$ cat config.mk
export PLATFORM = ihp-sg13g2
export DESIGN_NAME = apb_master_ctrl_flat
export DESIGN_NICKNAME = d
export VERILOG_FILES = /design/src/rtl/apb_pkg.sv /design/src/rtl/apb_master_ctrl_if.sv /design/src/rtl/apb_wait_timer.sv /design/src/rtl/apb_master_ctrl.sv /design/src/flat_wrapper.sv
export SDC_FILE = /design/constraint.sdc
export NUM_CORES = 1
export LEC_CHECK = 0
export CAP_MARGIN = 10
export CORE_ASPECT_RATIO = 0.7
export CORE_UTILIZATION = 50
export CTS_CLUSTER_SIZE = 6
export DETAILED_ROUTE_END_ITERATION = 10
export DONT_BUFFER_PORTS = 1
export PLACE_DENSITY = 0.79
export SLEW_MARGIN = 30
export SYNTH_ARGS = -nofsm -noshare
export SYNTH_HDL_FRONTEND = slang
export SYNTH_HIERARCHICAL = 1
export SYNTH_SLANG_ARGS = --single-unit
$ cat constraint.sdc
create_clock -name clk -period 2.05 [get_ports clk]
set_clock_uncertainty 0.15 [all_clocks]
set_input_delay 0.205 -clock clk [delete_from_list [all_inputs] [get_ports clk]]
set_output_delay 0.205 -clock clk [all_outputs]
set_load 0.01 [all_outputs]
$ cat src/rtl/apb_pkg.sv
// Shared definitions for the APB requester: FSM state encoding, default bus
// widths and the wait-counter sizing helper.
package apb_pkg;

   localparam int APB_ADDR_W = 32;
   localparam int APB_DATA_W = 32;

   typedef enum logic [1:0] {
      IDLE   = 2'd0,
      SETUP  = 2'd1,
      ACCESS = 2'd2
   } apb_state_e;

   // Counter must hold 0..limit; a disabled limit still gets a 1-bit counter.
   function automatic int cnt_width(input int limit);
      return (limit < 1) ? 1 : $clog2(limit + 1);
   endfunction

endpackage

$ cat src/rtl/apb_master_ctrl_if.sv
// APB bus bundle between the requester (master) and a completer (slave).
interface apb_master_ctrl_if
   import apb_pkg::*;
#(
   parameter int ADDR_WIDTH = APB_ADDR_W,
   parameter int DATA_WIDTH = APB_DATA_W
);

   logic                  psel;
   logic                  penable;
   logic                  pwrite;
   logic [ADDR_WIDTH-1:0] paddr;
   logic [DATA_WIDTH-1:0] pwdata;
   logic [DATA_WIDTH-1:0] prdata;
   logic                  pready;
   logic                  pslverr;

   modport master (
      output psel, penable, pwrite, paddr, pwdata,
      input  prdata, pready, pslverr
   );

   modport slave (
      input  psel, penable, pwrite, paddr, pwdata,
      output prdata, pready, pslverr
   );

endinterface

$ cat src/rtl/apb_wait_timer.sv
// Counts ACCESS cycles spent waiting for pready and flags the cycle in which
// the wait limit would be reached without the completer responding.
module apb_wait_timer
   import apb_pkg::*;
#(
   parameter int TIMEOUT_CYCLES = 16
) (
   input  logic clk,
   input  logic rst_n,
   input  logic clear,
   input  logic tick,
   output logic expire
);

   localparam int CNT_W = cnt_width(TIMEOUT_CYCLES);
   localparam int LIMIT = (TIMEOUT_CYCLES > 0) ? TIMEOUT_CYCLES - 1 : 0;

   logic [CNT_W-1:0] cnt;

   always_ff @(posedge clk or negedge rst_n) begin
      if (!rst_n) begin
         cnt <= '0;
      end else if (clear) begin
         cnt <= '0;
      end else if (tick && (cnt != {CNT_W{1'b1}})) begin
         cnt <= cnt + 1'b1;
      end
   end

   // This tick is the one that brings the count up to the limit.
   assign expire = (TIMEOUT_CYCLES > 0) && tick && (cnt == CNT_W'(LIMIT));

endmodule

$ cat src/rtl/apb_master_ctrl.sv
// APB requester: accepts one command at a time, runs SETUP/ACCESS on the bus,
// and returns a single-cycle completion with read data, error and timeout.
module apb_master_ctrl
   import apb_pkg::*;
#(
   parameter int ADDR_WIDTH     = APB_ADDR_W,
   parameter int DATA_WIDTH     = APB_DATA_W,
   parameter int TIMEOUT_CYCLES = 16
) (
   input  logic                  clk,
   input  logic                  rst_n,
   input  logic                  cmd_valid,
   output logic                  cmd_ready,
   input  logic                  cmd_write,
   input  logic [ADDR_WIDTH-1:0] cmd_addr,
   input  logic [DATA_WIDTH-1:0] cmd_wdata,
   output logic                  rsp_valid,
   output logic [DATA_WIDTH-1:0] rsp_rdata,
   output logic                  rsp_err,
   output logic                  rsp_timeout,
   apb_master_ctrl_if.master     apb
);

   apb_state_e state, state_nxt;

   logic                  accept;
   logic                  done_ok;
   logic                  done_to;
   logic                  wait_tick;
   logic                  wait_clear;
   logic                  wait_expire;

   logic                  write_q;
   logic [ADDR_WIDTH-1:0] addr_q;
   logic [DATA_WIDTH-1:0] wdata_q;

   always_ff @(posedge clk or negedge rst_n) begin
      if (!rst_n) begin
         state <= IDLE;
      end else begin
         state <= state_nxt;
      end
   end

   always_comb begin
      state_nxt = state;
      accept    = 1'b0;
      done_ok   = 1'b0;
      done_to   = 1'b0;
      case (state)
         IDLE: begin
            if (cmd_valid) begin
               accept    = 1'b1;
               state_nxt = SETUP;
            end
         end
         SETUP: begin
            state_nxt = ACCESS;
         end
         ACCESS: begin
            // A ready completer wins over a limit reached in the same cycle.
            if (apb.pready) begin
               done_ok   = 1'b1;
               state_nxt = IDLE;
            end else if (wait_expire) begin
               done_to   = 1'b1;
               state_nxt = IDLE;
            end
         end
         default: begin
            state_nxt = IDLE;
         end
      endcase
   end

   assign cmd_ready   = (state == IDLE);
   assign apb.psel    = (state != IDLE);
   assign apb.penable = (state == ACCESS);
   assign apb.pwrite  = write_q;
   assign apb.paddr   = addr_q;
   assign apb.pwdata  = wdata_q;

   assign wait_clear = (state == SETUP);
   assign wait_tick  = (state == ACCESS) && !apb.pready;

   apb_wait_timer #(
      .TIMEOUT_CYCLES (TIMEOUT_CYCLES)
   ) u_wait_timer (
      .clk    (clk),
      .rst_n  (rst_n),
      .clear  (wait_clear),
      .tick   (wait_tick),
      .expire (wait_expire)
   );

   // Request is captured once at accept and held for the whole transfer.
   always_ff @(posedge clk or negedge rst_n) begin
      if (!rst_n) begin
         write_q <= 1'b0;
         addr_q  <= '0;
         wdata_q <= '0;
      end else if (accept) begin
         write_q <= cmd_write;
         addr_q  <= cmd_addr;
         wdata_q <= cmd_write ? cmd_wdata : '0;
      end
   end

   always_ff @(posedge clk or negedge rst_n) begin
      if (!rst_n) begin
         rsp_valid   <= 1'b0;
         rsp_rdata   <= '0;
         rsp_err     <= 1'b0;
         rsp_timeout <= 1'b0;
      end else begin
         rsp_valid <= done_ok || done_to;
         if (done_ok) begin
            rsp_rdata   <= write_q ? '0 : apb.prdata;
            rsp_err     <= apb.pslverr;
            rsp_timeout <= 1'b0;
         end else if (done_to) begin
            rsp_rdata   <= '0;
            rsp_err     <= 1'b1;
            rsp_timeout <= 1'b1;
         end
      end
   end

endmodule
$ cat src/flat_wrapper.sv
// flat-port wrapper written by rule: the top's interface ports become plain ports
module apb_master_ctrl_flat import apb_pkg::*;
#(
   parameter int ADDR_WIDTH     = APB_ADDR_W,
   parameter int DATA_WIDTH     = APB_DATA_W,
   parameter int TIMEOUT_CYCLES = 16
)
  (clk, rst_n, cmd_valid, cmd_ready, cmd_write, cmd_addr, cmd_wdata, rsp_valid, rsp_rdata, rsp_err, rsp_timeout, apb_psel, apb_penable, apb_pwrite, apb_paddr, apb_pwdata, apb_prdata, apb_pready, apb_pslverr);
  apb_master_ctrl_if #(.ADDR_WIDTH(ADDR_WIDTH), .DATA_WIDTH(DATA_WIDTH)) apb_i ();
  input  logic clk;
  input  logic rst_n;
  input  logic cmd_valid;
  output logic cmd_ready;
  input  logic cmd_write;
  input  logic [ADDR_WIDTH-1:0] cmd_addr;
  input  logic [DATA_WIDTH-1:0] cmd_wdata;
  output logic rsp_valid;
  output logic [DATA_WIDTH-1:0] rsp_rdata;
  output logic rsp_err;
  output logic rsp_timeout;
  output wire logic [$bits(apb_i.psel)-1:0] apb_psel;
  output wire logic [$bits(apb_i.penable)-1:0] apb_penable;
  output wire logic [$bits(apb_i.pwrite)-1:0] apb_pwrite;
  output wire logic [$bits(apb_i.paddr)-1:0] apb_paddr;
  output wire logic [$bits(apb_i.pwdata)-1:0] apb_pwdata;
  input wire logic [$bits(apb_i.prdata)-1:0] apb_prdata;
  input wire logic [$bits(apb_i.pready)-1:0] apb_pready;
  input wire logic [$bits(apb_i.pslverr)-1:0] apb_pslverr;
  assign apb_psel = apb_i.psel;
  assign apb_penable = apb_i.penable;
  assign apb_pwrite = apb_i.pwrite;
  assign apb_paddr = apb_i.paddr;
  assign apb_pwdata = apb_i.pwdata;
  assign apb_i.prdata = apb_prdata;
  assign apb_i.pready = apb_pready;
  assign apb_i.pslverr = apb_pslverr;
  apb_master_ctrl #(.ADDR_WIDTH(ADDR_WIDTH), .DATA_WIDTH(DATA_WIDTH), .TIMEOUT_CYCLES(TIMEOUT_CYCLES)) u_core (.clk(clk), .rst_n(rst_n), .cmd_valid(cmd_valid), .cmd_ready(cmd_ready), .cmd_write(cmd_write), .cmd_addr(cmd_addr), .cmd_wdata(cmd_wdata), .rsp_valid(rsp_valid), .rsp_rdata(rsp_rdata), .rsp_err(rsp_err), .rsp_timeout(rsp_timeout), .apb(apb_i));
endmodule
==> run_results.csv, run 1 <==
group,metric,value,unit
status,outcome,"finished with violations",
status,violations,"hold timing, fanout limit",
clock_tree,clk_path_buf_depth,2,
drt,drt-total-wl,18.5,mm
worst_setup_path,cp-end-kind,"flop",
clock_tree,cts_max_level,4,
worst_setup_path,critPathRequiredTime,2.08,ns
floorplanning,dieArea,0.0266,mm²
sta,slew_violations,0,
clock_tree,clk_pin_slew,0.03,ns
drt,viasPerCell,6.54,
clock_tree,root_buffer,"buf_8",
cells_and_area,layout_common_cells,"dfrbpq_1 (107), dlygate4sd3_1 (99), o21ai_1 (67)",
pwr,power,7.71,mW
synthesis,synth.cell_area,0.00814,mm²
synthesis,synth-seq-area-share,0.644,
global_routing,use_metal3,0.125,
global_routing,gr-total-overflow,0,
clock_tree,clkLatencyLatePin,0.29,ns
drt,dr.pass1.iters,4,
sta,slew_headroom,0.869,
drt,drc_errors,0,
cells_and_area,final_nets,590,
sta,setup_viol,0,
global_routing,top_usage_layer,"Metal2",
cells_and_area,synthToLayoutAreaGrowth,28.5,%
floorplanning,fp.dieW,188,µm
worst_setup_path,crit_type,"reg -> reg",
floorplanning,nWellTaps,0,
floorplanning,boundaryPins,205,
sta,setup-tns-final,0,ns
clock_tree,cts_tree,"built",
global_routing,track_usage,0.0927,
global_routing,antenna_found_initial,0,
sta,tightest_slew,0.328,ns
synthesis,synthTopCellsByArea,"dfrbpq_1 (64%), mux2_1 (14%), o21ai_1 (7.5%)",
placement,port-buffer-count,0,
synthesis,synthCells,360,
sta,period_share,0.926,
placement,dp_slack,0.185,ns
pwr,p_leak,422,nW
drt,via_count,3210,
synthesis,synth.avg_cell_area,22.6,µm²
sta,drv_fanout,1,
job,max_cap_viol_count,0,
floorplanning,core_area,0.0155,mm²
clock_tree,cts.sinks,107,
pwr,cellPowerDensity,737,mW/mm²
cells_and_area,mostFrequentLayoutCell,"dfrbpq_1",
floorplanning,die_height,142,µm
drt,antenna_left,0,
drt,first_iter_violations,252,
cells_and_area,drive_gt1_frac,0.0509,
global_routing,grt_pass1_vias,3303,
placement,place_congestion,0.572,
floorplanning,start_util,0.524,
pwr,vdd_ir_drop_max,8170,µV
drt,wl_per_cell,37.7,µm
synthesis,synth.top_cell.area_share,0.644,
placement,hpwl,12.2,mm
clock_tree,ctsHoldBuffers,99,
cells_and_area,num_antenna_cells,0,
global_routing,grt_pass1_wl,26.9,mm
synthesis,yosys_warnings,5,
worst_setup_path,crit_fanout,8,
clock_tree,cts_resized,0,
min_path,hold_path_class,"in -> async",
global_routing,grt_use_metal2,0.264,
synthesis,synth-seq-cells,107,
worst_setup_path,cp-start-kind,"flop",
global_routing,grt_max_degree,108,
cells_and_area,post-route-util,0.674,
sta,setup_slack,0.151,ns
sta,holdWs,-0.137,ns
sta,hold_violations,107,
synthesis,synth_fp_nets,462,
synthesis,synth_cell_types,22,
synthesis,yosys.area.top_type,"dfrbpq_1",
worst_setup_path,arrival,1.93,ns
floorplanning,row_count,27,
global_routing,use_metal4,0.00104,
sta,clock.fmax,527,MHz
sta,fin_crit,1.90,ns
cells_and_area,n_fill_cell,641,
clock_tree,numCtsBuffers,17,
==> flip-flops by register name (all words and copies together), names as in the netlist <==
name / flops
u_core/rsp_err: 1
u_core/rsp_rdata: 32
u_core/rsp_timeout: 1
u_core/u_wait_timer/cnt: 5
u_core/apb.pwrite: 1
u_core/rsp_valid: 1
u_core/apb.pwdata: 32
u_core/state: 2
u_core/apb.paddr: 32
==> final timing paths <==
check,from,end,slack [ns],cells after the start
max in group asynchronous,rst_n,u_core/rsp_rdata[21],1.82,0
min reg2reg,u_core/rsp_rdata[6],u_core/rsp_rdata[6],0.18,2
min in group clk,apb_pready,u_core/rsp_rdata[31],0.02,2
max reg2reg,u_core/state[0],u_core/rsp_rdata[7],0.15,9
min,rst_n,u_core/rsp_rdata[24],-0.14,0
max,u_core/state[0],u_core/rsp_rdata[7],0.15,9
==> stage by stage <==
step	instances	instance area, µm²
2_1_floorplan	360	8140
3_3_place_gp	363	8020
3_5_place_dp	363	8020
4_1_cts	484	10400
5_1_grt	491	10500
6_report	491	10500
==> report_power, final <==
| part | switching [mW] | internal [mW] |
|---|---|---|
| sequential | 0.683 | 4.12 |
| clock | 0.597 | 1.17 |
| combinational | 0.480 | 0.662 |
==> Yosys cell counts <==
cell type,count
buf_4,2
a21oi_1,7
dfrbpq_1,107
nand2b_2,1
buf_1,10
nor3_2,2
o21ai_1,67
a21o_1,1
nand3b_1,2
nor2b_1,1
buf_8,8
nor2_1,2
and2_1,36
nand4_1,3
nor2_2,2
nand2_2,1
nand3_1,1
mux2_1,65
inv_8,1
inv_1,38
buf_2,2
nor3_1,1
==> cells by family (layout without fill, tap and decap cells) <==
group	after synthesis	after routing	share of synthesized area
AO/OA/AOI/OAI	75	75	0.0840
buffers and inverters	61	192	0.0655
flip-flops	107	107	0.644
multiplexers	65	65	0.145
AND/OR/NAND/NOR	52	52	0.0622
==> timing repair <==
action                                  in CTS  in global routing
setup buffers                                0                  2
endpoints found under the setup margin       0                  8
hold endpoints to repair                   207                107
==> worst max-delay path, cell delays in order (launching register included) <==
cell and delay (ns):
dfrbpq_1 0.19, nand2b_2 0.20, nor2_1 0.18, nand4_1 0.24
nor3_2 0.18, nor2_2 0.12, buf_1 0.16, buf_1 0.18
o21ai_1 0.13, o21ai_1 0.06
==> metal layers <==
| layer | part of all wire | wire length [µm] | vias up |
|---|---|---|---|
| Metal2 | 0.59 | 11000 | 1595 |
| Metal4 | 0.015 | 286 | 2 |
| Metal5 | 0.00070 | 13 | - |
| Metal1 | - | - | 1549 |
| Metal3 | 0.39 | 7210 | 64 |
==> area by class of cell <==
cell class | count | area (µm²) | share of cell area
Clock buffer | 17 | 749 | 0.0716
Clock inverter | 5 | 27.2 | 0.00260
Inverter | 39 | 225 | 0.0215
Multi-Input combinational cell | 192 | 2370 | 0.226
Sequential cell | 107 | 5240 | 0.501
Timing Repair Buffer | 131 | 1850 | 0.177
(Power assumes the default switching activity.)
==> inputs of run 2 (changes only) <==
--- a/config.mk
+++ b/config.mk
@@ -7,6 +7,7 @@
 export LEC_CHECK = 0
 export CAP_MARGIN = 10
 export CORE_ASPECT_RATIO = 0.7
+export CORE_MARGIN = 20
 export CORE_UTILIZATION = 50
 export CTS_CLUSTER_SIZE = 6
 export DETAILED_ROUTE_END_ITERATION = 10
==> run 2 against run 1 <==
  * The run ends with fanout limit unresolved
  * Flip-flop and latch count is the same
  * Critical path depth is the same
  * Combinational power is essentially flat
  * Final area grew 0.82%
  * Wire length grew 2.3%
  * Non-clock buffer count grew 1
  * Global-route usage shrank 0.57 points
  * Count of clock-buffer cells in the layout is the same
  * Maximum frequency grew 3.1%
  * Largest power group unchanged
  * Highest routed layer unchanged
==> run_results.csv, run 2 (synthesized netlist as in run 1, its figures left out) <==
group,metric,value,unit
cells_and_area,synthToLayoutAreaGrowth,29.5,%
drt,first_iter_violations,269,
clock_tree,cts_max_level,4,
clock_tree,numCtsBuffers,17,
worst_setup_path,critPathRequiredTime,2.06,ns
clock_tree,root_buffer,"buf_8",
floorplanning,nWellTaps,0,
clock_tree,cts_tree,"built",
worst_setup_path,r2r_cells,9,
pwr,pwr-share-clk,0.227,
drt,dr_wl_metal4,401,µm
pwr,power,7.73,mW
floorplanning,row_count,27,
status,outcome,"finished with violations",
global_routing,grt_pass1_vias,3254,
global_routing,track_usage,0.0870,
sta,slew_violations,0,
drt,drt-total-wl,19.0,mm
worst_setup_path,cp-start-kind,"flop",
cells_and_area,final_nets,591,
sta,tightest_slew,0.226,ns
worst_setup_path,r2r-start,"u_core/state[0]",
global_routing,grt_max_degree,108,
worst_setup_path,arrival,1.85,ns
clock_tree,cts_resized,0,
global_routing,gr-total-overflow,0,
sta,setup-tns-final,0,ns
floorplanning,boundaryPins,205,
floorplanning,start_util,0.524,
drt,viasPerCell,6.49,
drt,via_count,3194,
clock_tree,clk_pin_slew,0.03,ns
pwr,p_comb_frac,0.151,
floorplanning,fp.dieW,193,µm
drt,wl_metal3,7.23,mm
drt,drc_errors,0,
floorplanning,die_height,147,µm
drt,wl_metal2,11.3,mm
sta,period_share,0.899,
sta,setup_viol,0,
pwr,seqPwrFrac,0.623,
global_routing,antenna_found_initial,0,
worst_setup_path,cp-end-kind,"flop",
pwr,p_leak,422,nW
pwr,vdd_ir_drop_max,5670,µV
worst_setup_path,crit_type,"reg -> reg",
sta,clock.fmax,543,MHz
global_routing,grt_pass1_wl,27.0,mm
floorplanning,dieArea,0.0283,mm²
clock_tree,clk_path_buf_depth,2,
worst_setup_path,regToRegEndpoint,"u_core/rsp_rdata[23]",
pwr,switching_share,0.229,
clock_tree,cts.sinks,107,
sta,fin_crit,1.84,ns
pwr,p_int,5.96,mW
cells_and_area,mostFrequentLayoutCell,"dfrbpq_1",
worst_setup_path,crit_fanout,8,
floorplanning,core_area,0.0155,mm²
sta,hold_violations,0,
cells_and_area,drive_gt1_frac,0.0569,
placement,place_congestion,0.564,
pwr,switching_power,1.77,mW
drt,dr.pass1.iters,4,
placement,dp_slack,0.230,ns
sta,slew_headroom,0.910,
drt,wl_per_cell,38.5,µm
sta,drv_fanout,3,
sta,rsz0062_at_grt,"no",
drt,antenna_left,0,
min_path,hold_path_class,"in -> async",
status,violations,"fanout limit",
pwr,cellPowerDensity,733,mW/mm²
sta,setup_slack,0.208,ns
placement,hpwl,12.8,mm
worst_setup_path,reg2reg_slack,0.21,ns
clock_tree,clkLatencyLatePin,0.29,ns
placement,port-buffer-count,0,
cells_and_area,layout_common_cells,"dfrbpq_1 (107), dlygate4sd3_1 (99), o21ai_1 (67)",
job,max_cap_viol_count,0,
cells_and_area,num_antenna_cells,0,
-- run 2: cell types whose count changed in the layout (fill, tap and decap cells not counted) --
cell	change
buf_2	+1
buf_1	-2
buf_16	+2
-- run 2: cell type report --
type                    instances  area (µm²)
clock buffers                  17         749
clock inverters                 5        27.2
fillers                       625        4980
inverters                      39         225
multi-input cells             192        2370
flip-flops and latches        107        5240
repair buffers                132        1940
-- run 2: metrics by stage --
step / hold WS [ns] / utilization / instance area, µm² / std cells
3_3_place_gp: 0.135 / 0.517 / 8030 / 364
5_1_grt: 0.0103 / 0.679 / 10500 / 492
4_1_cts: -0.122 / 0.671 / 10400 / 485
6_report: 0.0171 / 0.679 / 10500 / 492
3_5_place_dp: 0.136 / 0.517 / 8030 / 364
2_1_floorplan: 0.127 / - / 8140 / 360
-- run 2: worst max path at each step --
stage                     depth (start not counted)                   end             from  slack (ns)
after floorplan                                  10  u_core/rsp_rdata[10]  u_core/state[0]        0.42
after global placement                            9  u_core/rsp_rdata[23]  u_core/state[0]        0.35
after detailed placement                          9  u_core/rsp_rdata[23]  u_core/state[0]        0.23
after CTS                                         9  u_core/rsp_rdata[23]  u_core/state[0]        0.22
after global routing                              9  u_core/rsp_rdata[26]  u_core/state[0]       0.008
final                                             9  u_core/rsp_rdata[23]  u_core/state[0]        0.21
-- run 2: layer usage --
metal   vias to the layer above  global-route usage  part of all wire
Metal1                     1549                   -                 -
Metal2                     1570               0.248              0.60
Metal3                       71               0.116              0.38
Metal4                        4                   0             0.021
Metal5                        -                   0           0.00063
-- run 2: timing repair --
action | CTS | global route
setup buffers | 0 | 0
endpoints found under the setup margin | 0 | 0
hold buffers | 99 | 2
endpoints found under the hold margin | 207 | 36
-- run 2: worst max-delay path, stage by stage (launching register included) --
cell and delay [ns]:
dfrbpq_1 0.19, nand2b_2 0.22, nor2_1 0.15, nand4_1 0.22, nor3_2 0.18, nor2_2 0.14
buf_1 0.14, buf_1 0.15, o21ai_1 0.12, o21ai_1 0.08
-- run 2: power groups by stage --
| stage | clock [mW] | combinational (mW) | sequential (mW) |
|---|---|---|---|
| 2_1_floorplan | 0 | 0.910 | 4.57 |
| 3_3_place_gp | 0 | 0.932 | 4.84 |
| 3_5_place_dp | 0 | 0.993 | 4.84 |
| 6_report | 1.75 | 1.17 | 4.81 |
| 4_1_cts | 1.78 | 1.10 | 4.83 |
| 5_1_grt | 1.84 | 1.27 | 4.91 |
==> inputs of run 3 (changes only) <==
--- a/config.mk
+++ b/config.mk
@@ -8,13 +8,14 @@
 export CAP_MARGIN = 10
 export CORE_ASPECT_RATIO = 0.7
 export CORE_MARGIN = 20
-export CORE_UTILIZATION = 50
+export CORE_UTILIZATION = 38
 export CTS_CLUSTER_SIZE = 6
 export DETAILED_ROUTE_END_ITERATION = 10
 export DONT_BUFFER_PORTS = 1
-export PLACE_DENSITY = 0.79
+export PLACE_DENSITY = 0.65
 export SLEW_MARGIN = 30
 export SYNTH_ARGS = -nofsm -noshare
 export SYNTH_HDL_FRONTEND = slang
 export SYNTH_HIERARCHICAL = 1
 export SYNTH_SLANG_ARGS = --single-unit
+export TNS_END_PERCENT = 5
==> run 3 against run 2 <==
  * The flow finishes with violations (hold timing, fanout limit)
  * Non-clock buffer count rose by 3
  * Clock power barely moved
  * First-iteration DRC count fell by 62%
  * Critical endpoint is now u_core/rsp_rdata[6]
==> run_results.csv, run 3 (synthesized netlist as in run 1, its figures left out) <==
group,metric,value,unit
worst_setup_path,arrival,1.85,ns
drt,drt-total-wl,18.4,mm
sta,period_share,0.896,
worst_setup_path,r2r-start,"u_core/state[0]",
floorplanning,boundaryPins,205,
status,outcome,"finished with violations",
pwr,p_leak,721,nW
sta,hold_violations,16,
pwr,vdd_ir_drop_max,6460,µV
worst_setup_path,critPathMaxStageDelay,0.21,ns
placement,place_congestion,0.568,
drt,dr.pass1.iters,4,
floorplanning,nWellTaps,0,
min_path,hold_path_class,"in -> async",
floorplanning,dieArea,0.0349,mm²
cells_and_area,stdcell_area,0.0106,mm²
sta,slew_violations,0,
floorplanning,core_area,0.0205,mm²
job,max_cap_viol_count,0,
worst_setup_path,path_cells,"nand2b_2 > nor2_1 > nand4_1 > nor3_2 > nor2_2 > buf_1 > buf_1 > o21ai_1 > o21ai_1",
drt,first_iter_violations,103,
clock_tree,clkLatencyLatePin,0.29,ns
floorplanning,row_count,31,
global_routing,gr-total-overflow,0,
cells_and_area,drive_gt1_frac,0.0586,
status,violations,"hold timing, fanout limit",
cells_and_area,layout_common_cells,"dfrbpq_1 (107), dlygate4sd3_1 (102), o21ai_1 (67)",
worst_setup_path,cp-end-kind,"flop",
floorplanning,die_height,162,µm
pwr,cellPowerDensity,728,mW/mm²
sta,drv_fanout,4,
sta,slew_headroom,0.701,
clock_tree,clk_path_buf_depth,2,
clock_tree,cts_resized,0,
drt,dr_wl_metal4,38,µm
worst_setup_path,crit_fanout,8,
clock_tree,clk_pin_slew,0.03,ns
sta,clock.fmax,544,MHz
drt,drc_errors,0,
cells_and_area,num_antenna_cells,0,
drt,wl_metal3,7.90,mm
global_routing,antenna_found_initial,0,
sta,tightest_slew,0.749,ns
worst_setup_path,regToRegEndpoint,"u_core/rsp_rdata[6]",
drt,wl_metal2,10.4,mm
global_routing,grt_pass1_vias,3290,
floorplanning,start_util,0.398,
drt,viasPerCell,6.15,
worst_setup_path,critical_path_depth,9,
placement,hpwl,12.8,mm
drt,antenna_left,0,
sta,fin_crit,1.84,ns
clock_tree,numCtsBuffers,17,
sta,rsz0062_at_grt,"no",
sta,setup-tns-final,0,ns
cells_and_area,synthToLayoutAreaGrowth,30.2,%
drt,via_count,3045,
worst_setup_path,r2r_cells,9,
worst_setup_path,crit_type,"reg -> reg",
cells_and_area,n_fill_cell,1047,
worst_setup_path,crit_end,"u_core/rsp_rdata[6]",
worst_setup_path,cp-start-kind,"flop",
sta,holdWs,-0.0155,ns
global_routing,grt_max_degree,108,
worst_setup_path,critical_path.top_delay_family,"simple AND/OR/NAND/NOR gates",
clock_tree,root_buffer,"buf_8",
placement,placed_area,0.00804,mm²
clock_tree,cts_tree,"built",
worst_setup_path,reg2reg_slack,0.21,ns
sta,setup_viol,0,
worst_setup_path,critical_path_buf_inv_count,2,
worst_setup_path,critPathRequiredTime,2.07,ns
worst_setup_path,crit_slowest_cell,"nand4_1",
cells_and_area,final_nets,594,
worst_setup_path,crit_start,"u_core/state[0]",
drt,wl_per_cell,37.1,µm
floorplanning,fp.dieW,215,µm
global_routing,grt_pass1_wl,26.2,mm
cells_and_area,mostFrequentLayoutCell,"dfrbpq_1",
clock_tree,cts_max_level,4,
clock_tree,cts.sinks,107,
placement,port-buffer-count,0,
global_routing,track_usage,0.0685,
[run 3: worst register-to-register path, delay by kind of cell, from the launching register on]
family / cells / stage delay, ns
AO/OA/AOI/OAI: 2 / 0.19
buffers and inverters: 2 / 0.36
flip-flops: 1 / 0.18
AND/OR/NAND/NOR: 5 / 0.83
[run 3: cell type report]
cell class	count	area [µm²]	share of cell area
Multi-Input combinational cell	192	2370	0.223
Inverter	39	225	0.0212
Sequential cell	107	5240	0.494
Clock buffer	17	749	0.0707
Clock inverter	5	27.2	0.00257
Timing Repair Buffer	135	1990	0.188
[run 3: timing repair]
action,CTS,global route
setup buffers,0,0
hold buffers,101,3
hold endpoints to repair,207,28
setup endpoints to repair,0,0
[run 3: routing by layer]
layer | up-vias | part of all wire | GRT usage
Metal5 | - | 0.00016 | 0
Metal3 | 18 | 0.43 | 0.106
Metal2 | 1465 | 0.57 | 0.175
Metal1 | 1560 | - | -
Metal4 | 2 | 0.0021 | 0
[run 3: how the worst min path moves through the flow]
stage / end / slack [ns] / depth (start not counted)
detailed placement: u_core/rsp_timeout / 0.14 / 1
global placement: u_core/rsp_timeout / 0.14 / 1
finish: u_core/rsp_rdata[11] / -0.02 / 1
CTS: u_core/apb.pwdata[3] / -0.13 / 0
global route: u_core/rsp_rdata[11] / 0.01 / 1
floorplan: u_core/rsp_timeout / 0.13 / 1
[run 3: report_power, final]
group | switching, mW | internal (mW)
Clock | 0.580 | 1.17
Combinational | 0.474 | 0.698
Sequential | 0.678 | 4.12
[run 3: stage by stage]
stage,instances,util,power [mW],worst slack (ns)
6_report,495,0.518,7.72,0.213
5_1_grt,495,0.518,8.04,0.0838
4_1_cts,487,0.511,7.74,0.268
3_5_place_dp,364,0.393,5.82,0.265
3_3_place_gp,364,0.393,5.79,0.330
2_1_floorplan,360,-,5.48,0.418
